### config.mk
export PLATFORM = asap7
export DESIGN_NAME = packet_source
export DESIGN_NICKNAME = d
export VERILOG_FILES = /design/src/rtl/packet_source.sv
export SDC_FILE = /design/constraint.sdc
export NUM_CORES = 1
export LEC_CHECK = 0
export ABC_AREA = 0
export BUFFER_PORTS_ARGS = -buffer_cell BUFx2_ASAP7_75t_R
export CAP_MARGIN = 20
export CORE_ASPECT_RATIO = 0.5
export CORE_MARGIN = 1
export CORE_UTILIZATION = 55
export CORNER = TC
export DETAILED_ROUTE_END_ITERATION = 10
export GPL_ROUTABILITY_DRIVEN = 0
export PLACE_DENSITY = 0.86
export SLEW_MARGIN = 20
export SYNTH_ARGS = -nofsm -noshare
export SYNTH_HDL_FRONTEND = slang
export SYNTH_SLANG_ARGS = --single-unit
### constraint.sdc
# times in ps, capacitances in fF
create_clock -name clk -period 340 [get_ports clk]
set_input_delay 51 -clock clk [delete_from_list [all_inputs] [get_ports clk]]
set_output_delay 51 -clock clk [all_outputs]
set_load 5 [all_outputs]
### src/rtl/packet_source.sv
// Traffic injector for one network node: rate-limited packet generation
// into a small queue, driven onto the router's local val/enable input link.
package noc_pkg;
  typedef struct packed {
    logic [7:0]  hops;
    logic [7:0]  source;
    logic [7:0]  dest;
    logic [31:0] data;
  } packet_t;
endpackage

module packet_source
  import noc_pkg::*;
#(
  parameter int unsigned SOURCE_ID   = 0,
  parameter int unsigned NODES       = 16,
  parameter int unsigned QUEUE_DEPTH = 4,
  parameter logic [15:0] SEED        = 16'hACE1
) (
  input  logic        clk,
  input  logic        reset_n,
  input  logic        ce,
  input  logic        i_enable,
  input  logic [7:0]  i_rate,
  input  logic        i_en,
  output packet_t     o_data,
  output logic        o_data_val,
  output logic        o_busy,
  output logic [31:0] o_sent_count,
  output logic [31:0] o_dropped_count
);

  localparam int AW = (QUEUE_DEPTH > 1) ? $clog2(QUEUE_DEPTH) : 1;
  localparam int CW = $clog2(QUEUE_DEPTH + 1);
  localparam logic [CW-1:0] FULL = CW'(QUEUE_DEPTH);
  localparam logic [7:0] SRC = 8'(SOURCE_ID);
  localparam logic [7:0] ALT = 8'((SOURCE_ID + 1) % NODES);

  typedef enum logic [1:0] {
    IDLE,
    RUN,
    DRAIN
  } state_e;

  state_e        state_q, state_d;
  logic [15:0]   lfsr_q, lfsr_d;
  logic [31:0]   seq_q, seq_d;
  logic [AW-1:0] wr_ptr_q, wr_ptr_d;
  logic [AW-1:0] rd_ptr_q, rd_ptr_d;
  logic [CW-1:0] cnt_q, cnt_d;
  packet_t       out_q, out_d;
  logic          val_q, val_d;
  logic [31:0]   sent_q, sent_d;
  logic [31:0]   drop_q, drop_d;
  packet_t       mem_q [QUEUE_DEPTH];

  logic          gen;
  logic          xfer;
  logic          can_load;
  logic          pop;
  logic          bypass;
  logic          push;
  logic          drop;
  logic          fb;
  logic [7:0]    dest_raw;
  logic [7:0]    dest_sel;
  logic [CW-1:0] cnt_rd;
  packet_t       gen_pkt;

  assign fb = lfsr_q[0] ^ lfsr_q[2]
            ^ lfsr_q[3] ^ lfsr_q[5];

  assign dest_raw =
    8'({24'd0, lfsr_q[15:8]} % NODES);

  assign dest_sel =
    (dest_raw == SRC) ? ALT : dest_raw;

  always_comb begin
    gen_pkt        = '0;
    gen_pkt.source = SRC;
    gen_pkt.dest   = dest_sel;
    gen_pkt.data   = seq_q;
  end

  // Output register has priority over the queue; the queue only
  // absorbs what the register cannot take this cycle.
  always_comb begin
    gen = (state_q == RUN) && i_enable
       && (lfsr_q[7:0] < i_rate);
    xfer     = val_q && i_en;
    can_load = !val_q || xfer;
    pop      = can_load && (cnt_q != '0);
    bypass   = can_load && (cnt_q == '0) && gen;
    cnt_rd   = cnt_q - CW'(pop);
    push     = gen && !bypass && (cnt_rd < FULL);
    drop     = gen && !bypass && !push;
  end

  always_comb begin
    out_d = out_q;
    val_d = val_q;
    if (pop) begin
      out_d = mem_q[rd_ptr_q];
      val_d = 1'b1;
    end else if (bypass) begin
      out_d = gen_pkt;
      val_d = 1'b1;
    end else if (can_load) begin
      val_d = 1'b0;
    end
  end

  always_comb begin
    wr_ptr_d = wr_ptr_q + AW'(push);
    rd_ptr_d = rd_ptr_q + AW'(pop);
    cnt_d    = cnt_q + CW'(push) - CW'(pop);
    seq_d    = seq_q + 32'(push || bypass);
    lfsr_d   = lfsr_q;
    if (state_q == RUN) begin
      lfsr_d = {fb, lfsr_q[15:1]};
    end
  end

  always_comb begin
    sent_d = sent_q;
    drop_d = drop_q;
    if (xfer && (sent_q != '1)) begin
      sent_d = sent_q + 32'd1;
    end
    if (drop && (drop_q != '1)) begin
      drop_d = drop_q + 32'd1;
    end
  end

  always_comb begin
    state_d = state_q;
    unique case (state_q)
      IDLE: begin
        if (i_enable) state_d = RUN;
      end
      RUN: begin
        if (!i_enable) state_d = DRAIN;
      end
      DRAIN: begin
        if (i_enable) begin
          state_d = RUN;
        end else if ((cnt_q == '0) && can_load) begin
          state_d = IDLE;
        end
      end
      default: state_d = IDLE;
    endcase
  end

  always_ff @(posedge clk or negedge reset_n) begin
    if (!reset_n) begin
      state_q  <= IDLE;
      lfsr_q   <= SEED;
      seq_q    <= '0;
      wr_ptr_q <= '0;
      rd_ptr_q <= '0;
      cnt_q    <= '0;
      out_q    <= '0;
      val_q    <= 1'b0;
      sent_q   <= '0;
      drop_q   <= '0;
    end else if (ce) begin
      state_q  <= state_d;
      lfsr_q   <= lfsr_d;
      seq_q    <= seq_d;
      wr_ptr_q <= wr_ptr_d;
      rd_ptr_q <= rd_ptr_d;
      cnt_q    <= cnt_d;
      out_q    <= out_d;
      val_q    <= val_d;
      sent_q   <= sent_d;
      drop_q   <= drop_d;
    end
  end

  // Storage is qualified by the pointers, so it needs no reset.
  always_ff @(posedge clk) begin
    if (ce && push) begin
      mem_q[wr_ptr_q] <= gen_pkt;
    end
  end

  assign o_data          = out_q;
  assign o_data_val      = val_q;
  assign o_busy          = (state_q != IDLE);
  assign o_sent_count    = sent_q;
  assign o_dropped_count = drop_q;

endmodule

==> impl_metrics.tcl, run 1 <==
set metrics [dict create \
    final_cell_area_sq_um 265.1 \
    viasPerCell 7.568 \
    cts.htree.levels 1 \
    ys_warn_count 1 \
    grt_pass1_wl_mm 6.902 \
    report.final.slew_viol_count 0 \
    cp_common_cell "AND2x2" \
    synthTopCellsByCount "INVx1, DFFASRHQNx1, DFFHQNx1" \
    overflow 0 \
    num_io_pins 135 \
    ir_drop_mv 5.301 \
    reg2reg_setup_slack_ps -28 \
    power.leakage_nw 247.4 \
    ys_ff_latch 302 \
    post-place-ws_ps -22.85 \
    cts_root_buffer "BUFx8" \
    cp_max_fo 5 \
    start_kind "register" \
    die_w_um 30.41 \
    syn_to_final_growth_pct 19.39 \
    synth_ff_type "DFFASRHQNx1" \
    post-route-util_pct 66.59 \
    violations "setup timing" \
    max_stage_delay_ps 79 \
    async_flop_share_pct 52.32 \
    power.density_nw_per_um2 16670 \
    synth_top_area_share_pct 26.98 \
    hold_class "in2reg" \
    cts_tree "done" \
    drive_above_1_share_pct 36.47 \
    fin_cells 2108 \
    min_path_cells 4 \
    routed_wl_mm 4.795 \
    yosys.area.top_type "DFFASRHQNx1" \
    avgSynthCellArea_sq_um 0.1388 \
    die_area_sq_um 492.9 \
    final_nets 1981 \
    clk_pin_slew_worst_paths_ps 20 \
    reg2reg_depth 9 \
    post_dp_cell_area_sq_um 247.2 \
    dp.final_hpwl_mm 2.960 \
    cts_buffers 16 \
    vias 15950 \
    drt-initial-drc-count 381 \
    ys_top_cells_by_area "DFFASRHQNx1, DFFHQNx1, AOI21x1" \
    worstPathArrival_ps 431 \
    drtPass1Iterations 4 \
    fmax_ghz 2.716 \
    n_antenna_cell 0 \
    cts_buffer_depth 3 \
    rsz0062_at_grt "true" \
    core_area_sq_um 398.0 \
    period_share_pct 108.3 \
    final.min_clock_period_ps 368.2 \
    synth_area_sq_um 222.0 \
    cp_cell_sequence "AND2x2 -> OR5x1 -> AO21x1 -> AND2x4 -> XNOR2x2 -> NOR2x1 -> FAx1 -> AND2x2 -> AOI21x1" \
    crit_required_ps 403 \
    path_buf_inv 0 \
    rows 52 \
    place_inst 2030 \
    synthDistinctLibCells 35 \
    status "complete, but fails checks" \
    slew_headroom_pct 11.12 \
    crit_type "reg2reg" \
    clk-insertion-delay-late_ps 88 \
    path_delay_family "simple AND/OR/NAND/NOR gates" \
    grt_pass1_vias 13970 \
    worst_slew_pin_slew_ps 284.4 \
    whs_endpoint "o_data_val" \
    drc 0 \
    portBuffers 114 \
    hold_violations 0 \
    post_drt_wl_per_cell_um 2.275 \
    hp-start "i_en" \
    finalSetupViolations 226 \
    finClkSkew_ps 10.42 \
    crit-reg2reg-launch "lfsr_q[5]" \
    setup_slack_ps -28.20 \
    yosysMostFrequentCell "INVx1" \
    critical_path.startpoint "lfsr_q[5]" \
    start_util_pct 55.77 \
    grt_max_degree 115 \
    synthCells 1599 \
    fin_setup_tns_ps -2488 \
    slowest_stage "DFFASRHQNx1" \
    cts.sinks 302 \
    track_usage_pct 10.54 \
    drtAntennaViolNets 0 \
    crit_cells 9 \
    die_h_um 16.21 \
    reg2reg_to "cnt_q[1]" \
    drv_cap 0 \
    ys_seq_area_share_pct 45.90 \
    critPathCaptureType "register" \
]
==> cell type report <==
type,count,area [sq um]
multi-input cells,951,104.7
tie cells,178,7.786
fillers,1691,133.0
clock inverters,3,0.4666
flip-flops and latches,302,101.9
well taps,131,3.820
repair buffers,317,31.45
inverters,201,8.792
clock buffers,25,6.197
==> metal layers <==
metal  wire [um]  GRT usage (%)  vias up
M1             -              -     5807
M2          1587          25.24     8651
M3          2409          22.34     1328
M4           656          1.770      165
M5           138          1.908        2
M6             4              0        0
M7             0              0        -
==> worst max-delay path by stage <==
stage / endpoint
floorplan: seq_q[28]
global placement: cnt_q[1]
detailed placement: cnt_q[1]
CTS: cnt_q[1]
global route: cnt_q[1]
finish: cnt_q[1]
==> cell families (layout without fill, tap and decap cells) <==
family,count (synthesis),after routing,synth area share (%)
compound gates,311,311,15.52
xor+xnor,96,96,6.942
fa+ha+maj,2,2,0.1511
buf+inv,344,546,8.834
flops,302,302,45.90
other cells,2,178,0.03941
simple gates,542,542,22.62
==> layout by cell type (no fill, tap or decap), types with 36 or more instances in the layout <==
master	Yosys	final
DFFASRHQNx1	158	158
TIEHIx1	1	158
DFFHQNx1	144	144
BUFx3	9	136
AND3x1	41	36
OA21x2	47	47
OA211x2	74	74
OR3x1	73	72
INVx1	201	202
AO21x1	45	45
BUFx6f	3	40
AND4x1	83	82
XNOR2x2	80	80
NAND2x1	139	125
BUFx2	130	122
AOI21x1	131	131
AND2x2	113	78
==> report_power, final <==
group | total, mW | leakage, nW | internal (mW) | switching, mW
Clock | 0.745 | 9.83 | 0.384 | 0.362
Combinational | 2.15 | 177 | 0.965 | 1.19
Sequential | 1.52 | 60.6 | 1.37 | 0.153
Total | 4.42 | 247 | 2.72 | 1.70
==> what timing repair did <==
item,CTS,global route
cloned,3,19
hold buffers,5,1
setup buffers,4,21
hold endpoints to repair,29,7
pin swaps,39,45
setup endpoints to repair,205,227
resized for setup,10,129
==> sequential cells by signal, indices dropped and copies added (netlist names) <==
name	flops
mem_q	144
o_data	36
o_dropped_count	32
o_sent_count	32
seq_q	32
lfsr_q	16
cnt_q	3
rd_ptr_q	2
state_q	2
wr_ptr_q	2
o_data_val	1
==> stage by stage <==
step / hold slack, ps / total power [mW]
finish: 11.71 / 4.418
global route: 5.232 / 4.531
CTS: 0.8912 / 4.340
detailed placement: 53.00 / 3.609
global placement: 52.59 / 3.580
floorplan: 24.33 / 3.135
==> tightest hold or removal path, cell delays in order <==
cell and delay (ps):
BUFx2 13, BUFx2 21, AO21x1 19, NAND2x1 7
Note: power is estimated with default switching activity, not from simulation.
==> inputs of run 2 (changes only) <==
BUFFER_PORTS_ARGS = default   (was -buffer_cell BUFx2_ASAP7_75t_R)
CORE_UTILIZATION = 63   (was 55)
DONT_BUFFER_PORTS = 1   (was default)
PLACE_DENSITY = 0.88   (was 0.86)
clock period = 400 ps   (was 340 ps; I/O delays follow)
==> run 2 against run 1 <==
- the flow now finishes without violations
- count of clock-buffer cells in the layout fell by 2
- setup slack improved by 49 ps
- die area down 12%
- sequential share of layout area increased by 4.6 points
- critical path type unchanged
- critical endpoint is now o_dropped_count[27]
- largest cell class is now registers
- highest routed layer is now M5
==> impl_metrics.tcl, run 2 (synthesis gave the netlist of run 1 again) <==
set metrics [dict create \
    status "completed" \
    whs_endpoint "state_q[0]" \
    track_usage_pct 11.29 \
    cp_max_fo 31 \
    slowest_stage "DFFASRHQNx1" \
    vias 14420 \
    drive_above_1_share_pct 25.74 \
    drt-initial-drc-count 369 \
    max_stage_delay_ps 74 \
    syn_to_final_growth_pct 6.712 \
    regArea_sq_um 101.9 \
    hold_class "in2reg" \
    period_share_pct 94.74 \
    grt_pass1_wl_mm 6.549 \
    core_area_sq_um 343.6 \
    clk-insertion-delay-late_ps 89 \
    die_w_um 28.55 \
    start_kind "register" \
    cts_buffer_depth 3 \
    worstPathArrival_ps 444 \
    drc 0 \
    final_common_cell "INVx1" \
    layout_common_cells "INVx1, DFFASRHQNx1, TIEHIx1" \
    path_delay_family "simple AND/OR/NAND/NOR gates" \
    die_h_um 15.27 \
    rows 48 \
    cts_root_buffer "BUFx8" \
    multi_input_area_sq_um 100.4 \
    overflow 0 \
    cts_buffers 16 \
    worst_slew_pin_slew_ps 249.2 \
    start_util_pct 64.60 \
    portBuffers 0 \
    grt_pass1_vias 12900 \
    place_inst 1815 \
    crit_type "reg2reg" \
    grt_max_degree 159 \
    drv_cap 0 \
    reg2reg_depth 7 \
    final.min_clock_period_ps 379.0 \
    hp-start "i_enable" \
    power.leakage_nw 196.6 \
    hold_violations 0 \
    finalSetupViolations 0 \
    crit_required_ps 465 \
    num_io_pins 135 \
    final_nets 1738 \
    cts_tree "done" \
    cts.htree.levels 1 \
    drtAntennaViolNets 0 \
    top_register "mem_q" \
    drtPass1Iterations 5 \
    report.final.slew_viol_count 0 \
    n_antenna_cell 0 \
    fmax_ghz 2.639 \
    final_cell_area_sq_um 236.9 \
    min_path_cells 2 \
    finClkSkew_ps 10.49 \
    path_buf_inv 1 \
    crit-reg2reg-launch "o_dropped_count[1]" \
    cp_cell_sequence "OR4x1 -> OR3x1 -> OR3x1 -> OR3x1 -> BUFx3 -> AND4x1 -> XNOR2x2" \
    largest_register_ffs 144 \
    post_dp_cell_area_sq_um 228.9 \
    critPathCaptureType "register" \
    clk_pin_slew_worst_paths_ps 26 \
    fillers 1689 \
    power.density_nw_per_um2 14500 \
    post-route-util_pct 68.94 \
    cts.sinks 302 \
    die_area_sq_um 436.0 \
    slew_headroom_pct 22.14 \
    routed_wl_mm 4.071 \
    fin_setup_tns_ps 0 \
    cp_common_cell "OR3x1" \
    reg2reg_setup_slack_ps 21 \
    ir_drop_mv 6.637 \
    reg2reg_to "o_dropped_count[27]" \
    dp.final_hpwl_mm 2.680 \
    viasPerCell 7.779 \
    post_drt_wl_per_cell_um 2.196 \
    rsz0062_at_grt "false" \
    fin_cells 1854 \
]
run 2: changes by cell type in the layout (fill, tap and decap cells not counted), sizes merged:
cell,previous run,this run
BUF,342,97
INV,203,205
CKINVDC,1,0
run 2: layer usage:
| layer | wire [um] | global-route usage (%) |
|---|---|---|
| M6 | 0 | 0 |
| M3 | 1966 | 23.23 |
| M7 | 0 | 0 |
| M2 | 1435 | 27.59 |
| M4 | 553 | 2.686 |
| M5 | 116 | 1.452 |
run 2: worst max path at each step:
stage                        from                   to  slack, ps  depth (start not counted)
2_1_floorplan            seq_q[6]            seq_q[28]         26                          7
5_1_grt                 lfsr_q[7]             cnt_q[1]         11                          9
3_3_place_gp            lfsr_q[7]             cnt_q[1]         32                          9
4_1_cts                 lfsr_q[7]             cnt_q[1]         21                          9
6_report       o_dropped_count[1]  o_dropped_count[27]         21                          7
3_5_place_dp            lfsr_q[7]             cnt_q[1]         27                          9
run 2: where the power goes:
part	switching (mW)	leakage [nW]	internal, mW
Clock	0.306	9.60	0.314
Sequential	0.163	60.6	1.16
Combinational	0.880	126	0.609
run 2: final cells by class:
cell class / count / share of cell area [%]
Timing Repair Buffer: 74 / 3.453
Inverter: 201 / 3.711
Sequential cell: 302 / 43.01
Clock inverter: 4 / 0.1846
Multi-Input combinational cell: 951 / 42.39
Tie cell: 178 / 3.287
Clock buffer: 23 / 2.480
Tap cell: 121 / 1.489
run 2: stage by stage:
step	setup slack, ps	total power, mW	hold WS, ps
2_1_floorplan	26.09	2.658	33.33
3_3_place_gp	31.72	2.803	46.62
3_5_place_dp	26.79	2.821	47.95
4_1_cts	20.96	3.433	0.04007
5_1_grt	10.58	3.535	0.3799
6_report	21.05	3.434	1.090
run 2: repair_timing:
item                                   in CTS  in global routing
hold buffers                                7                  3
endpoints found under the hold margin     163                 32
setup buffers                               0                  0
==> inputs of run 3 (changes only) <==
HOLD_SLACK_MARGIN = 5.0   (was default)
==> run 3 against run 2 <==
- critical path depth increased by 1
- die area unchanged
- critical endpoint is now mem_q[3][9]
- count of clock-buffer cells in the layout unchanged
- global-route usage about the same
- critical path type unchanged
- setup slack got worse by 0.86 ps
- flip-flop and latch count unchanged
- total power about the same
==> impl_metrics.tcl, run 3 (synthesis gave the netlist of run 1 again) <==
set metrics [dict create \
    status "completed" \
    slew_headroom_pct 13.61 \
    final.min_clock_period_ps 379.8 \
    crit_required_ps 468 \
    cts_buffer_depth 3 \
    drive_above_1_share_pct 25.86 \
    fmax_ghz 2.633 \
    die_h_um 15.27 \
    num_io_pins 135 \
    die_area_sq_um 436.0 \
    cts.htree.levels 1 \
    period_share_pct 94.95 \
    die_w_um 28.55 \
    rows 48 \
    drtPass1Iterations 4 \
    critPathCaptureType "register" \
    hold_violations 0 \
    vias 14470 \
    drc 0 \
    worstPathArrival_ps 448 \
    clk_pin_slew_worst_paths_ps 27 \
    portBuffers 0 \
    start_util_pct 64.60 \
    post_drt_wl_per_cell_um 2.192 \
    cts.sinks 302 \
    largest_register_ffs 144 \
    power.density_nw_per_um2 14490 \
    final_nets 1741 \
    report.final.slew_viol_count 0 \
    n_antenna_cell 0 \
    dp.final_hpwl_mm 2.680 \
    final_common_cell "INVx1" \
    drtAntennaViolNets 0 \
    cts_buffers 16 \
    fin_setup_tns_ps 0 \
    syn_to_final_growth_pct 6.811 \
    cts_setup_buffers 0 \
    grt_pass1_vias 12900 \
    crit_type "reg2reg" \
    grt_max_degree 159 \
    track_usage_pct 11.30 \
    core_area_sq_um 343.6 \
    cts_tree "done" \
    rsz0062_at_grt "false" \
    worst_slew_pin_slew_ps 276.4 \
    overflow 0 \
    start_kind "register" \
    power.leakage_nw 196.8 \
    drt-initial-drc-count 345 \
    cp_max_fo 40 \
    finClkSkew_ps 10.26 \
    layout_common_cells "INVx1, DFFASRHQNx1, TIEHIx1" \
    p_total_mw 3.435 \
    ir_drop_mv 6.601 \
    hold_class "in2reg" \
    fillers 1687 \
    clk-insertion-delay-late_ps 89 \
    drv_cap 0 \
    cts_root_buffer "BUFx8" \
    grt_pass1_wl_mm 6.553 \
    viasPerCell 7.791 \
    finalSetupViolations 0 \
    routed_wl_mm 4.070 \
    top_register "mem_q" \
]
## run 3: changes by cell type in the layout (fill, tap and decap cells not counted)
| cell | change |
|---|---|
| BUFx2 | +3 |
## run 3: layer usage
| metal | vias up | routed length [um] | track usage [%] |
|---|---|---|---|
| M7 | - | 0 | 0 |
| M6 | 0 | 0 | 0 |
| M5 | 0 | 116 | 1.462 |
| M4 | 138 | 561 | 2.694 |
| M3 | 1083 | 1961 | 23.25 |
| M2 | 7916 | 1430 | 27.58 |
| M1 | 5330 | - | - |
## run 3: worst max-delay path, stage by stage (launching register included)
cell,delay [ps]
DFFASRHQNx1,77
OR2x2,34
BUFx6f,32
AND2x2,38
OR3x1,30
OR4x1,48
BUFx3,39
AND2x2,33
AOI21x1,11
## run 3: what timing repair did
item | CTS | global route
hold endpoints to repair | 164 | 37
endpoints found under the setup margin | 0 | 0
hold buffers | 8 | 5
## run 3: area by class of cell
type	instances	area, sq um	share of cell area [%]
Clock inverter	4	0.4374	0.1845
Sequential cell	302	101.9	42.97
Tie cell	178	7.786	3.284
Timing Repair Buffer	77	8.398	3.542
Inverter	201	8.792	3.708
Multi-Input combinational cell	951	100.4	42.35
Tap cell	121	3.528	1.488
Clock buffer	23	5.876	2.478
## run 3: power breakdown
part | total, mW | internal [mW] | switching [mW]
clock | 0.620 | 0.314 | 0.307
sequential | 1.33 | 1.16 | 0.163
combinational | 1.49 | 0.609 | 0.880
## run 3: worst paths after layout
path,from,end,slack (ps),cells after the start
max in group asynchronous,reset_n,o_dropped_count[7],230,6
max reg2reg,o_data_val,mem_q[3][9],20,8
min in group asynchronous,reset_n,seq_q[5],19,4
min,i_en,o_data_val,9,4
max,o_data_val,mem_q[3][9],20,8
min reg2reg,mem_q[1][8],mem_q[1][8],53,1
## run 3: through the flow
step           hold WS (ps)  area (sq um)  cells  worst slack [ps]  utilization, %
2_1_floorplan         33.33         229.7   1775             26.09               -
3_5_place_dp          47.95         228.9   1815             26.79           66.61
4_1_cts               5.227         235.9   1850             20.96           68.64
6_report              8.591         237.1   1857             20.18           69.00
5_1_grt               9.448         237.1   1857             10.57           69.00
3_3_place_gp          46.62         228.9   1815             31.72           66.61
